**src/rtl/cpu_defs_pkg.sv**
```systemverilog
// Shared P7 CPU definitions: instruction encodings, exception codes and
// the memory-map constants used by the fetch stage.
package cpu_defs;

  localparam logic [5:0] OP_SPECIAL = 6'b000000;
  localparam logic [5:0] OP_J       = 6'b000010;
  localparam logic [5:0] OP_JAL     = 6'b000011;
  localparam logic [5:0] OP_BEQ     = 6'b000100;
  localparam logic [5:0] OP_BNE     = 6'b000101;

  localparam logic [5:0] FN_JR      = 6'b001000;
  localparam logic [5:0] FN_JALR    = 6'b001001;

  localparam logic [4:0] EXC_NONE   = 5'd0;
  localparam logic [4:0] EXC_ADEL   = 5'd4;
  localparam logic [4:0] EXC_ADES   = 5'd5;
  localparam logic [4:0] EXC_RI     = 5'd10;
  localparam logic [4:0] EXC_OV     = 5'd12;

  localparam logic [31:0] RESET_PC   = 32'h0000_3000;
  localparam logic [31:0] HANDLER_PC = 32'h0000_4180;
  localparam logic [31:0] IM_LO      = 32'h0000_3000;
  localparam logic [31:0] IM_HI      = 32'h0000_6ffc;

  // How an instruction sitting in D can steer the next fetch.
  typedef enum logic [1:0] {
    CT_NONE,
    CT_BRANCH,
    CT_JUMP,
    CT_JREG
  } ctrl_kind_t;

  function automatic logic [31:0] branch_offset(input logic [15:0] imm);
    return {{14{imm[15]}}, imm, 2'b00};
  endfunction

endpackage

```
**src/rtl/npc_calc.sv**
```systemverilog
// Decodes the instruction in D and produces the delay-slot flag plus the
// candidate next PC (control-transfer target, or pc+4 when not redirecting).
module npc_calc
  import cpu_defs::*;
(
  input  logic [31:0] d_instr,
  input  logic [31:0] d_pc,
  input  logic        d_cmp,
  input  logic [31:0] d_rs,
  input  logic [31:0] pc,
  output logic        is_ctrl,
  output logic        redirect,
  output logic [31:0] target
);

  ctrl_kind_t  kind;
  logic [5:0]  opcode;
  logic [5:0]  funct;
  logic [31:0] d_pc_plus4;
  logic [31:0] branch_target;
  logic [31:0] jump_target;

  assign opcode        = d_instr[31:26];
  assign funct         = d_instr[5:0];
  assign d_pc_plus4    = d_pc + 32'd4;
  assign branch_target = d_pc_plus4 + branch_offset(d_instr[15:0]);
  assign jump_target   = {d_pc_plus4[31:28], d_instr[25:0], 2'b00};

  always_comb begin
    kind = CT_NONE;
    case (opcode)
      OP_BEQ, OP_BNE: kind = CT_BRANCH;
      OP_J, OP_JAL:   kind = CT_JUMP;
      OP_SPECIAL: begin
        if (funct == FN_JR || funct == FN_JALR) kind = CT_JREG;
      end
      default:        kind = CT_NONE;
    endcase
  end

  // bne's inverted sense is already folded into d_cmp by the compare unit.
  always_comb begin
    is_ctrl  = (kind != CT_NONE);
    redirect = 1'b0;
    target   = pc + 32'd4;
    case (kind)
      CT_BRANCH: begin
        if (d_cmp) begin
          redirect = 1'b1;
          target   = branch_target;
        end
      end
      CT_JUMP: begin
        redirect = 1'b1;
        target   = jump_target;
      end
      CT_JREG: begin
        redirect = 1'b1;
        target   = d_rs;
      end
      default: ;
    endcase
  end

endmodule

```
**src/rtl/fetch_stage.sv**
```systemverilog
// F stage of the P7 MIPS pipeline: PC register, next-PC priority selection
// and fetch address-error detection.
module fetch_stage #(
  parameter logic [31:0] RESET_PC   = cpu_defs::RESET_PC,
  parameter logic [31:0] HANDLER_PC = cpu_defs::HANDLER_PC,
  parameter logic [31:0] IM_LO      = cpu_defs::IM_LO,
  parameter logic [31:0] IM_HI      = cpu_defs::IM_HI,
  parameter logic [4:0]  EXC_ADEL   = cpu_defs::EXC_ADEL
) (
  input  logic        clk,
  input  logic        reset,
  input  logic        fd_stall,
  input  logic        req,
  input  logic        eret,
  input  logic [31:0] epc,
  input  logic [31:0] d_instr,
  input  logic [31:0] d_pc,
  input  logic        d_cmp,
  input  logic [31:0] d_rs,
  output logic [31:0] i_inst_addr,
  input  logic [31:0] i_inst_rdata,
  output logic [31:0] f_pc,
  output logic [31:0] f_instr,
  output logic        f_bd,
  output logic [4:0]  f_exc
);

  logic [31:0] pc;
  logic [31:0] next_pc;
  logic [31:0] seq_target;
  logic        is_ctrl;
  logic        redirect;
  logic        adel;

  npc_calc u_npc_calc (
    .d_instr  (d_instr),
    .d_pc     (d_pc),
    .d_cmp    (d_cmp),
    .d_rs     (d_rs),
    .pc       (pc),
    .is_ctrl  (is_ctrl),
    .redirect (redirect),
    .target   (seq_target)
  );

  // Exception entry and eret must win over a hazard stall.
  always_comb begin
    next_pc = seq_target;
    if (req)           next_pc = HANDLER_PC;
    else if (eret)     next_pc = epc;
    else if (fd_stall) next_pc = pc;
    else if (redirect) next_pc = seq_target;
  end

  always_ff @(posedge clk or negedge reset) begin
    if (!reset) pc <= RESET_PC;
    else        pc <= next_pc;
  end

  assign adel = (pc[1:0] != 2'b00) || (pc < IM_LO) || (pc > IM_HI);

  assign i_inst_addr = pc;
  assign f_pc        = pc;
  assign f_bd        = is_ctrl;
  assign f_exc       = adel ? EXC_ADEL : cpu_defs::EXC_NONE;
  assign f_instr     = adel ? 32'h0000_0000 : i_inst_rdata;

endmodule

```
**config.mk**
```make
export PLATFORM = ihp-sg13g2
export DESIGN_NAME = fetch_stage
export DESIGN_NICKNAME = d
export VERILOG_FILES = /design/src/rtl/cpu_defs_pkg.sv /design/src/rtl/npc_calc.sv /design/src/rtl/fetch_stage.sv
export SDC_FILE = /design/constraint.sdc
export NUM_CORES = 1
export LEC_CHECK = 0
export BUFFER_PORTS_ARGS = -buffer_cell sg13g2_buf_2
export CORE_MARGIN = 20
export CORE_UTILIZATION = 49
export CTS_BUF_LIST = sg13g2_buf_8 sg13g2_buf_16
export CTS_CLUSTER_SIZE = 5
export DETAILED_ROUTE_END_ITERATION = 16
export GPL_TIMING_DRIVEN = 0
export PLACE_DENSITY = 0.81
export SETUP_SLACK_MARGIN = 0.15
export SLEW_MARGIN = 30
export SYNTH_ARGS = -nofsm -noshare
export SYNTH_HDL_FRONTEND = slang
export SYNTH_SLANG_ARGS = --single-unit
export TNS_END_PERCENT = 50
```
**constraint.sdc**
```tcl
create_clock -name clk -period 2.5 [get_ports clk]
set_input_delay 0.125 -clock clk [delete_from_list [all_inputs] [get_ports clk]]
set_output_delay 0.125 -clock clk [all_outputs]
set_load 0.02 [all_outputs]
```
==> metrics.md, run 1 <==
| Metric | Value |
|---|---|
| Hold Path Class | `input pin to flip-flop` |
| IO Port Bufs | `229` |
| Peak supply drop | `2340 µV` |
| #FFs+latches synth | `32` |
| Clock-pin slew on the worst setup and hold paths | `20 ps` |
| Required @ worst endpoint | `2540 ps` |
| Clock sink count | `32` |
| Core ar. | `22600 µm²` |
| WL Metal3 | `19000 µm` |
| Status | `finished clean` |
| Initial antenna violation count | `0` |
| Top FF cell, synth | `dfrbpq_1` |
| Kind of critical path | `flip-flop to flip-flop` |
| Nets | `1593` |
| Worst skew pair latency | `170 ps` |
| Worst EP arrival | `2400 ps` |
| Synth Instances | `1051` |
| Global-route wire length before repair | `58600 µm` |
| Period Utilization, post-route | `94.3%` |
| Placer Congestion | `0.509` |
| Detailed-route via count | `9171` |
| Tap Cells | `0` |
| DR vias/cell | `6.44` |
| I/O Pins | `268` |
| Synth area leaders | `dfrbpq_1, xnor2_1, o21ai_1` |
| Initial Utilization | `51.1%` |
| Fin Clk Skew | `2.21 ps` |
| Most common cell in the netlist | `buf_1` |
| Dpl hpwl | `34200 µm` |
| Root Driver | `buf_8` |
| CTS H-tree lvls | `3` |
| Grt ovf | `0` |
| Worst R2R Start | `f_pc[3]$_DFFE_PN0P_` |
| Crit path from | `f_pc[3]$_DFFE_PN0P_` |
| Synth-to-Final Area Change | `30.4%` |
| WL per Instance | `29.3 µm` |
| Antenna diode count | `0` |
| Yosys top cell by area | `dfrbpq_1` |
| PwrDens | `129 nW/µm²` |
| Vias in the first global route | `8430` |
| Final worst slack | `142 ps` |
| Crit path launch type | `flip-flop` |
| Dpl cells | `1350` |
| Post-synth top area share | `13.6%` |
| Num CTS Buffers | `9` |
| Setup crit end kind | `flip-flop` |
| Die X | `193 µm` |
| Die height | `193 µm` |
| DRT Pass-1 Iters | `5` |
| Register area share after synthesis | `13.6%` |
| Largest net degree at the start of global routing | `9` |
| Post-Layout Cell Count | `1425` |
| Fin. max-slew vios | `0` |
| Synthesized cell area | `11500 µm²` |
| Hold buffers post-CTS | `0` |
| TritonCTS clock tree | `built` |
| DRC | `0` |
| Least-Margin Pin Slew | `627 ps` |
| Crit Path Max Fanout | `5` |
| Die area | `37400 µm²` |
| Fin crit period | `2360 ps` |
| Total GRT Usage | `13.8%` |
| # rows | `39` |
| Warnings from Yosys | `1` |
| Hold Vio Cnt, Final | `0` |
| P_leak | `0.546 µW` |
| Setup WS pre-CTS | `-407 ps` |
| Setup Viol. Count Final | `0` |
| ANT nets after route | `0` |
| Max_cap viols | `0` |
| Share of cells above drive strength 1 | `23.2%` |
| Clock tree buffer depth | `2` |
| Max-fanout violation count | `0` |
| Slew margin rel. | `75.0%` |
| Total Wirelength | `41700 µm` |
| Fill cells | `1271` |
| Hold_sp | `epc[18]` |
| Max reg flops | `32` |
| WL Metal2 | `18400 µm` |
| Routed length on Metal4 | `4220 µm` |
| Distinct cells, synth | `36` |
| Syn_area_per_cell | `11.0 µm²` |
| Synth top cells by count | `buf_1, nand2_1, o21ai_1` |
| RSZ-0062 raised after global routing | `true` |
| FMAX | `424 MHz` |
| Iter 0 DRT Violations | `848` |
-- power breakdown --
| part | switching, µW | total (µW) | internal [µW] |
|---|---|---|---|
| logic | 445 | 770 | 325 |
| registers | 39.3 | 771 | 731 |
| clock network | 143 | 406 | 263 |
| total | 627 | 1950 | 1320 |
-- critical path: stages, from the launching register on --
cell	delay, ps
dfrbpq_2	200
and4_1	160
buf_2	80
and3_2	150
buf_8	80
and4_1	170
buf_8	80
and3_1	140
buf_8	80
nand3_1	80
buf_4	110
nor2_2	90
buf_1	110
nand2_1	80
xnor2_1	170
nor2_1	80
a21oi_1	50
a221oi_1	220
o21ai_1	100
-- final cells by class --
type / count / area (µm²) / share of cell area (%)
Buffer: 139 / 1220 / 8.09
Clock buffer: 9 / 212 / 1.41
Inverter: 48 / 261 / 1.74
Multi-Input combinational cell: 831 / 8630 / 57.3
Sequential cell: 32 / 1570 / 10.5
Tie cell: 4 / 29.0 / 0.193
Timing Repair Buffer: 362 / 3120 / 20.8
-- stage by stage --
stage	utilization [%]	total power, µW	TNS [ps]	hold slack (ps)	cell area [µm²]
final	66.7	1950	0	121	15000
after global routing	66.7	2030	0	124	15000
after CTS	64.1	1900	0	116	14500
after detailed placement	62.6	1490	-3330	295	14100
after global placement	60.4	1450	-66.4	291	13600
after floorplan	-	1200	0	221	11600
-- kinds of logic (layout without fill, tap and decap cells) --
family / after synthesis / after routing / synth area share, %
buffers and inverters: 187 / 558 / 12.4
flip-flops: 32 / 32 / 13.6
AO/OA/AOI/OAI: 273 / 273 / 24.9
AND/OR/NAND/NOR: 468 / 468 / 37.4
other: 1 / 4 / 0.0629
multiplexers: 9 / 9 / 1.42
XOR/XNOR: 81 / 81 / 10.2
-- per-layer routing --
metal / vias to the layer above / track usage [%] / part of all wire [%]
Metal5: - / 0.0569 / 0.21
Metal4: 10 / 0.998 / 10
Metal3: 565 / 21.9 / 45
Metal2: 4153 / 33.4 / 44
Metal1: 4443 / - / -
-- final timing paths --
| kind | to | slack, ps | depth (start not counted) |
|---|---|---|---|
| setup reg to reg | f_pc[20]$_DFFE_PN0P_ | 140 | 18 |
| hold reg to reg | f_pc[0]$_DFFE_PN0P_ | 350 | 2 |
| min in group asynchronous | f_pc[31]$_DFFE_PN0P_ | 250 | 2 |
| hold / removal | f_pc[18]$_DFFE_PN0P_ | 120 | 3 |
| setup / recovery | f_pc[20]$_DFFE_PN0P_ | 140 | 18 |
| max in group asynchronous | f_pc[10]$_DFFE_PN0P_ | 1650 | 4 |
-- layout by cell type, fill, tap and decap left out, types with 33 or more instances in the layout --
cell,count
inv_1,48
buf_2,267
nand2_1,95
nor3_1,46
nor2_1,77
o21ai_1,89
xnor2_1,61
a221oi_1,47
a21oi_1,79
nand3_1,38
and2_1,61
a22oi_1,33
buf_1,215
-- timing repair --
| action | in CTS | in global routing |
|---|---|---|
| endpoints found under the setup margin | 13 | 18 |
| setup buffers | 14 | 52 |
| pin swaps | 14 | 50 |
| gates resized for setup | 11 | 35 |
| endpoints found under the hold margin | 0 | 0 |
No activity file was read; power rests on OpenSTA's default activity.
==> run 2, diff against run 1 <==
ABC_AREA = 1   (was unset)
CORE_UTILIZATION = 45   (was 49)
PLACE_DENSITY = 0.8   (was 0.81)
==> metrics.md, run 2 <==
| Metric | Value |
|---|---|
| Total GRT Usage | `12.5% (-1.3 points)` |
| # rows | `35 (-10%)` |
| Detailed-route via count | `6676 (-27%)` |
| Final worst slack | `-360 ps (-502 ps)` |
| Worst EP arrival | `2920 ps (+520 ps)` |
| Worst skew pair latency | `170 ps (about the same)` |
| Vias in the first global route | `6355 (-25%)` |
| Most common cell in the netlist | `nand2_1` |
| Synthesized cell area | `8610 µm² (-25%)` |
| ANT nets after route | `0 (unchanged)` |
| Synth Instances | `811 (-23%)` |
| Grt ovf | `0 (unchanged)` |
| Max-fanout violation count | `0 (unchanged)` |
| Fin crit period | `2860 ps (+502 ps)` |
| Nets | `1362 (-15%)` |
| Fin. max-slew vios | `0 (unchanged)` |
| PwrDens | `153 nW/µm² (+18%)` |
| CP max stage cell | `dfrbpq_2` |
| Setup tns final | `-2470 ps (-2470 ps)` |
| Hold Path Class | `input pin to flip-flop` |
| Worst R2R Start | `f_pc[4]$_DFFE_PN0P_` |
| Post-Layout Cell Count | `1201 (-16%)` |
| Clock tree buffer depth | `2 (unchanged)` |
| Placer Congestion | `0.541 (+6.2%)` |
| Commonest non-fill, non-tap cells in the layout | `buf_2, buf_1, inv_1` |
| Share of cells above drive strength 1 | `32.8% (+9.6 points)` |
| Die X | `178 µm (-7.8%)` |
| TritonCTS clock tree | `built` |
| Dpl cells | `1108 (-18%)` |
| Setup crit end kind | `flip-flop` |
| DRC | `0 (unchanged)` |
| Slew margin rel. | `87.1% (+12 points)` |
| R2r worst-path depth | `33 (+15)` |
| Max reg flops | `32 (unchanged)` |
| R2r setup slk | `-360 ps (-500 ps)` |
| Iter 0 DRT Violations | `430 (-49%)` |
| Hold Vio Cnt, Final | `0 (unchanged)` |
| Tot Pwr | `1890 µW (-3.1%)` |
| Top FF cell, synth | `dfrbpq_1` |
| Fin Clk Skew | `2.29 ps (+0.0757 ps)` |
| Die area | `31800 µm² (-15%)` |
| Register area share after synthesis | `18.2% (+4.6 points)` |
| Num CTS Buffers | `9 (unchanged)` |
| Post-synth top area share | `18.2% (+4.6 points)` |
| #FFs+latches synth | `32 (unchanged)` |
| Initial Utilization | `47.2% (-3.9 points)` |
| Setup Viol. Count Final | `11 (+11)` |
| Tap Cells | `0 (unchanged)` |
| Least-Margin Pin Slew | `322 ps (-304 ps)` |
| WL per Instance | `26.0 µm (-11%)` |
| P_leak | `0.437 µW (-20%)` |
| Peak supply drop | `4840 µV (+110%)` |
| DRT Pass-1 Iters | `5 (unchanged)` |
| Die height | `178 µm (-7.8%)` |
| Required @ worst endpoint | `2550 ps (about the same)` |
| Synth-to-Final Area Change | `43.7%` |
| Total Wirelength | `31200 µm (-25%)` |
| Core ar. | `18200 µm² (-19%)` |
| Commonest non-fill, non-tap cell in the layout | `buf_2` |
| Max_cap viols | `0 (unchanged)` |
| Crit path from | `f_pc[4]$_DFFE_PN0P_` |
| CTS H-tree lvls | `3 (unchanged)` |
| Setup WS pre-CTS | `-793 ps (-386 ps)` |
| Crit Path Max Fanout | `4 (-1)` |
| Period Utilization, post-route | `114% (+20 points)` |
| Crit path launch type | `flip-flop` |
| DR vias/cell | `5.56 (-14%)` |
| Hold buffers post-CTS | `0 (unchanged)` |
| Largest net degree at the start of global routing | `9 (unchanged)` |
| Distinct cells, synth | `30 (-17%)` |
| FMAX | `350 MHz (-18%)` |
| Dpl hpwl | `26300 µm (-23%)` |
| Root Driver | `buf_8` |
| Global-route wire length before repair | `44400 µm (-24%)` |
| Synth area leaders | `dfrbpq_1, nand2_1, nand3_1` |
| I/O Pins | `268 (unchanged)` |
| RSZ-0062 raised after global routing | `true` |
| Design Area, Final | `12400 µm² (-18%)` |
| Kind of critical path | `flip-flop to flip-flop` |
| Status | `finished, violations left` |
| Initial antenna violation count | `0 (unchanged)` |
| Worst Setup EP | `f_pc[31]$_DFFE_PN0P_` |
| IO Port Bufs | `261 (+14%)` |
| Crit-path max cell delay | `200 ps (-20 ps)` |
| Failing checks | `setup timing` |
| R2r endpoint | `f_pc[31]$_DFFE_PN0P_` |
| Clock-pin slew on the worst setup and hold paths | `30 ps (about the same)` |
| Warnings from Yosys | `1 (unchanged)` |
| Yosys top cell by area | `dfrbpq_1` |
| Syn_area_per_cell | `10.6 µm² (-3.3%)` |
| Most frequent CP cell | `nand2_2` |
| Clock sink count | `32 (unchanged)` |
| Synth top cells by count | `nand2_1, inv_1, nor2_1` |
| Antenna diode count | `0 (unchanged)` |
| Dpl cell area | `11200 µm² (-20%)` |
-- run 2: changes by cell type after synthesis, sizes merged, moves of 30 or more --
| cell | previous run | this run |
|---|---|---|
| nand2 | 97 | 127 |
| a21oi | 84 | 46 |
| nor3 | 49 | 10 |
| nand3 | 38 | 72 |
| and2 | 61 | 6 |
| nor2b | 12 | 45 |
| inv | 48 | 102 |
| buf | 139 | 69 |
-- run 2: critical path, delay by kind of cell (launching register included) --
family,cells,cell delay (ps)
simple gates,28,2130
compound gates,2,220
flops,1,200
buf+inv,3,200
-- run 2: cell families after synthesis --
group                     share of synthesized area [%]
and+or+nand+nor                                    41.0
buffers and inverters                              14.6
AOI/OAI and AO/OA                                  18.3
xor gates and xnor gates                           7.75
DFF                                                18.2
other                                            0.0843
-- run 2: final cells by class --
class | count | area [µm²]
sequential | 32 | 1570
fill | 1037 | 5850
multi-input combinational | 607 | 5980
tie | 4 | 29.0
buffer | 69 | 686
clock buffer | 9 | 212
inverter | 102 | 582
clock inverter | 7 | 38.1
timing repair buffer | 371 | 3270
-- run 2: through the flow --
step / utilization (%) / hold WS (ps)
after CTS: 66.1 / 180
after detailed placement: 61.7 / 335
after global routing: 67.9 / 178
after global placement: 60.4 / 330
after floorplan: - / 222
final: 67.9 / 184
-- run 2: layer usage --
layer   part of all wire, %  GRT usage (%)  wire, µm
Metal3                   45           19.6     13900
Metal4                  8.3          0.560      2600
Metal5                0.026              0         8
Metal2                   47           31.3     14700
-- run 2: how the worst min path moves through the flow --
| stage | cells after the start | endpoint | slack (ps) | from |
|---|---|---|---|---|
| 3_3_place_gp | 2 | f_pc[1]$_DFFE_PN0P_ | 330 | f_pc[1]$_DFFE_PN0P_ |
| 3_5_place_dp | 2 | f_pc[0]$_DFFE_PN0P_ | 340 | f_pc[0]$_DFFE_PN0P_ |
| 2_1_floorplan | 0 | f_pc[0]$_DFFE_PN0P_ | 220 | reset |
| 6_report | 3 | f_pc[23]$_DFFE_PN0P_ | 180 | fd_stall |
| 4_1_cts | 3 | f_pc[23]$_DFFE_PN0P_ | 180 | fd_stall |
| 5_1_grt | 3 | f_pc[23]$_DFFE_PN0P_ | 180 | fd_stall |
-- run 2: timing repair --
action / CTS / global route
endpoints found under the setup margin: 13 / 17
resized for setup: 37 / 33
setup buffers: 52 / 25
cloned: 0 / 0
pin swaps: 45 / 39
-- run 2: where the power goes --
group / total, µW / internal (µW) / switching, µW
clock: 426 / 272 / 154
combinational: 685 / 308 / 377
sequential: 777 / 741 / 35.7
total: 1890 / 1320 / 566
==> run 3, diff against run 2 <==
CORE_UTILIZATION = 47   (was 45)
PLACE_DENSITY = 0.81   (was 0.8)
SYNTH_HIERARCHICAL = 1   (was unset)
==> metrics.md, run 3 <==
| Metric | Value |
|---|---|
| Status | `finished, violations left` |
| Failing checks | `setup timing` |
| Synth Instances | `892 (+10%)` |
| Required @ worst endpoint | `2540 ps (about the same)` |
| Slew margin rel. | `84.0% (-3.2 points)` |
| Core ar. | `20100 µm² (+10%)` |
| Hold Path Class | `input pin to flip-flop` |
| Placer Congestion | `0.594 (+9.9%)` |
| Most frequent CP cell | `buf_1` |
| #FFs+latches synth | `32 (unchanged)` |
| Synth top cells by count | `inv_1, nand2b_1, nand2_1` |
| Worst hold slack | `190 ps (+5.86 ps)` |
| Setup tns final | `-14840 ps (-12370 ps)` |
| Warnings from Yosys | `4 (+3)` |
| Final worst slack | `-1240 ps (-883 ps)` |
| Setup Viol. Count Final | `19 (+8)` |
| Detailed-route via count | `8073 (+21%)` |
| Top FF cell, synth | `dfrbpq_1` |
| Clock-pin slew on the worst setup and hold paths | `30 ps (about the same)` |
| Total GRT Usage | `13.6% (+1.1 points)` |
| Commonest non-fill, non-tap cells in the layout | `buf_2, buf_1, inv_1` |
| Clock sink count | `32 (unchanged)` |
| PwrDens | `140 nW/µm² (-8.3%)` |
| Synth area leaders | `dfrbpq_1, nand2b_1, inv_1` |
| Post-layout util | `70.6% (+2.6 points)` |
| P_leak | `0.488 µW (+12%)` |
| Crit-path max cell delay | `190 ps (about the same)` |
| Nets | `1542 (+13%)` |
| Vias in the first global route | `7417 (+17%)` |
| ANT nets after route | `0 (unchanged)` |
| Share of cells above drive strength 1 | `34.3% (+1.4 points)` |
| Global-route wire length before repair | `51700 µm (+17%)` |
| Worst skew pair latency | `170 ps (about the same)` |
| Register area | `1570 µm² (-0.12%)` |
| Root Driver | `buf_8` |
| Grt ovf | `0 (unchanged)` |
| Num CTS Buffers | `9 (unchanged)` |
| Post-synth top area share | `16.1% (-2.1 points)` |
| Yosys top cell by area | `dfrbpq_1` |
| Distinct cells, synth | `37 (+23%)` |
| Commonest non-fill, non-tap cell in the layout | `buf_2` |
| Crit Path Max Fanout | `3 (-1)` |
| Crit path launch type | `flip-flop` |
| Max reg flops | `32 (unchanged)` |
| DRT Pass-1 Iters | `5 (unchanged)` |
| CTS H-tree lvls | `3 (unchanged)` |
| Dpl hpwl | `26900 µm (+2.0%)` |
| Fin crit period | `3740 ps (+883 ps)` |
| Tap Cells | `0 (unchanged)` |
| RSZ-0062 raised after global routing | `true` |
| Fill cells | `982 (-5.3%)` |
| Area of the multi-input gates | `6520 µm² (+9.0%)` |
| DR vias/cell | `5.85 (+5.2%)` |
| Dpl cell area | `12400 µm² (+10%)` |
| Die height | `184 µm (+3.0%)` |
| Kind of critical path | `flip-flop to flip-flop` |
| # rows | `37 (+5.7%)` |
| I/O Pins | `268 (unchanged)` |
| CP max stage cell | `dfrbpq_2` |
| Max_cap viols | `0 (unchanged)` |
| Design Area, Final | `14200 µm² (+14%)` |
| Synth-to-Final Area Change | `45.8%` |
| Syn_area_per_cell | `10.9 µm² (+2.6%)` |
| Tot Pwr | `1980 µW (+4.9%)` |
| Peak supply drop | `7650 µV (+58%)` |
| Crit-path leading delay family | `buffers and inverters` |
| Synthesized cell area | `9710 µm² (+13%)` |
| Initial Utilization | `48.4% (+1.1 points)` |
| Setup crit end kind | `flip-flop` |
| Buf/Inv on CP | `33 (+30)` |
| Clock tree buffer depth | `2 (unchanged)` |
| TritonCTS clock tree | `built` |
| Most common cell in the netlist | `inv_1` |
| Die area | `33800 µm² (+6.2%)` |
| Register area share after synthesis | `16.1% (-2.1 points)` |
| Iter 0 DRT Violations | `848 (+97%)` |
| Largest net degree at the start of global routing | `9 (unchanged)` |
| FMAX | `267 MHz (-24%)` |
| DRC | `0 (unchanged)` |
| WL per Instance | `27.2 µm (+4.6%)` |
| Period Utilization, post-route | `150% (+35 points)` |
| Antenna diode count | `0 (unchanged)` |
| Initial antenna violation count | `0 (unchanged)` |
| Die X | `184 µm (+3.0%)` |
| Max-fanout violation count | `0 (unchanged)` |
| Worst EP arrival | `3780 ps (+860 ps)` |
| Fin. max-slew vios | `0 (unchanged)` |
| Total Wirelength | `37500 µm (+20%)` |
| Hold Vio Cnt, Final | `0 (unchanged)` |
| Fin Clk Skew | `2.96 ps (+0.670 ps)` |
| IO Port Bufs | `261 (unchanged)` |
| Least-Margin Pin Slew | `402 ps (+79.3 ps)` |
## run 3: timing repair
action                                  in CTS  in global routing
pin swaps                                   20                 20
endpoints found under the setup margin      12                 21
resized for setup                            3                 66
setup buffers                              150                 22
hold buffers                                 0                  0
## run 3: report_power, final
group	switching, µW	total, µW	internal, µW
Combinational	425	770	345
Sequential	45.3	779	733
Clock	159	432	272
Total	629	1980	1350
## run 3: stage by stage
stage / std cells / setup slack, ps
after floorplan: 895 / -440
after global placement: 1156 / -640
after detailed placement: 1193 / -747
after CTS: 1359 / -519
after global routing: 1381 / -1330
final: 1381 / -1240
## run 3: cells by family after synthesis
family                 after synthesis  synth area share, %
multiplexers                         2                0.374
other                                1               0.0747
AND/OR/NAND/NOR                    442                 42.8
AO/OA/AOI/OAI                      145                 15.2
XOR/XNOR                            56                 8.37
flip-flops                          32                 16.1
buffers and inverters              214                 17.1
## run 3: routing by layer
metal | GRT usage (%) | wire, µm
Metal2 | 34.7 | 16700
Metal3 | 19.7 | 15400
Metal4 | 2.20 | 5330
Metal5 | 0 | 55
## run 3: worst register-to-register path: cells and delay by family (launching register included)
family | cells | stage delay (ps)
flip-flops | 1 | 190
AND/OR/NAND/NOR | 12 | 920
buffers and inverters | 33 | 2320
multiplexers | 1 | 130
AO/OA/AOI/OAI | 1 | 60
## run 3: cell type report
type                       count  area share [%]
sequential                    32            11.1
multi-input combinational    645            46.0
clock inverter                 7           0.269
inverter                     143            6.03
tie                            4           0.205
clock buffer                   9            1.50
timing repair buffer         470            29.1
buffer                        71            5.75
## run 3: final timing paths
kind                                     startpoint              endpoint  slack [ps]  cells past startpoint
worst max-delay path            f_pc[3]$_DFFE_PN0P_  f_pc[12]$_DFFE_PN1P_       -1240                     47
worst min-delay path                         epc[7]   f_pc[7]$_DFFE_PN0P_         190                      3
worst max register to register  f_pc[3]$_DFFE_PN0P_  f_pc[12]$_DFFE_PN1P_       -1240                     47
worst min register to register  f_pc[0]$_DFFE_PN0P_   f_pc[0]$_DFFE_PN0P_         350                      2
max in group asynchronous                     reset  f_pc[22]$_DFFE_PN0P_        1700                      4
min in group asynchronous                     reset  f_pc[30]$_DFFE_PN0P_         260                      2
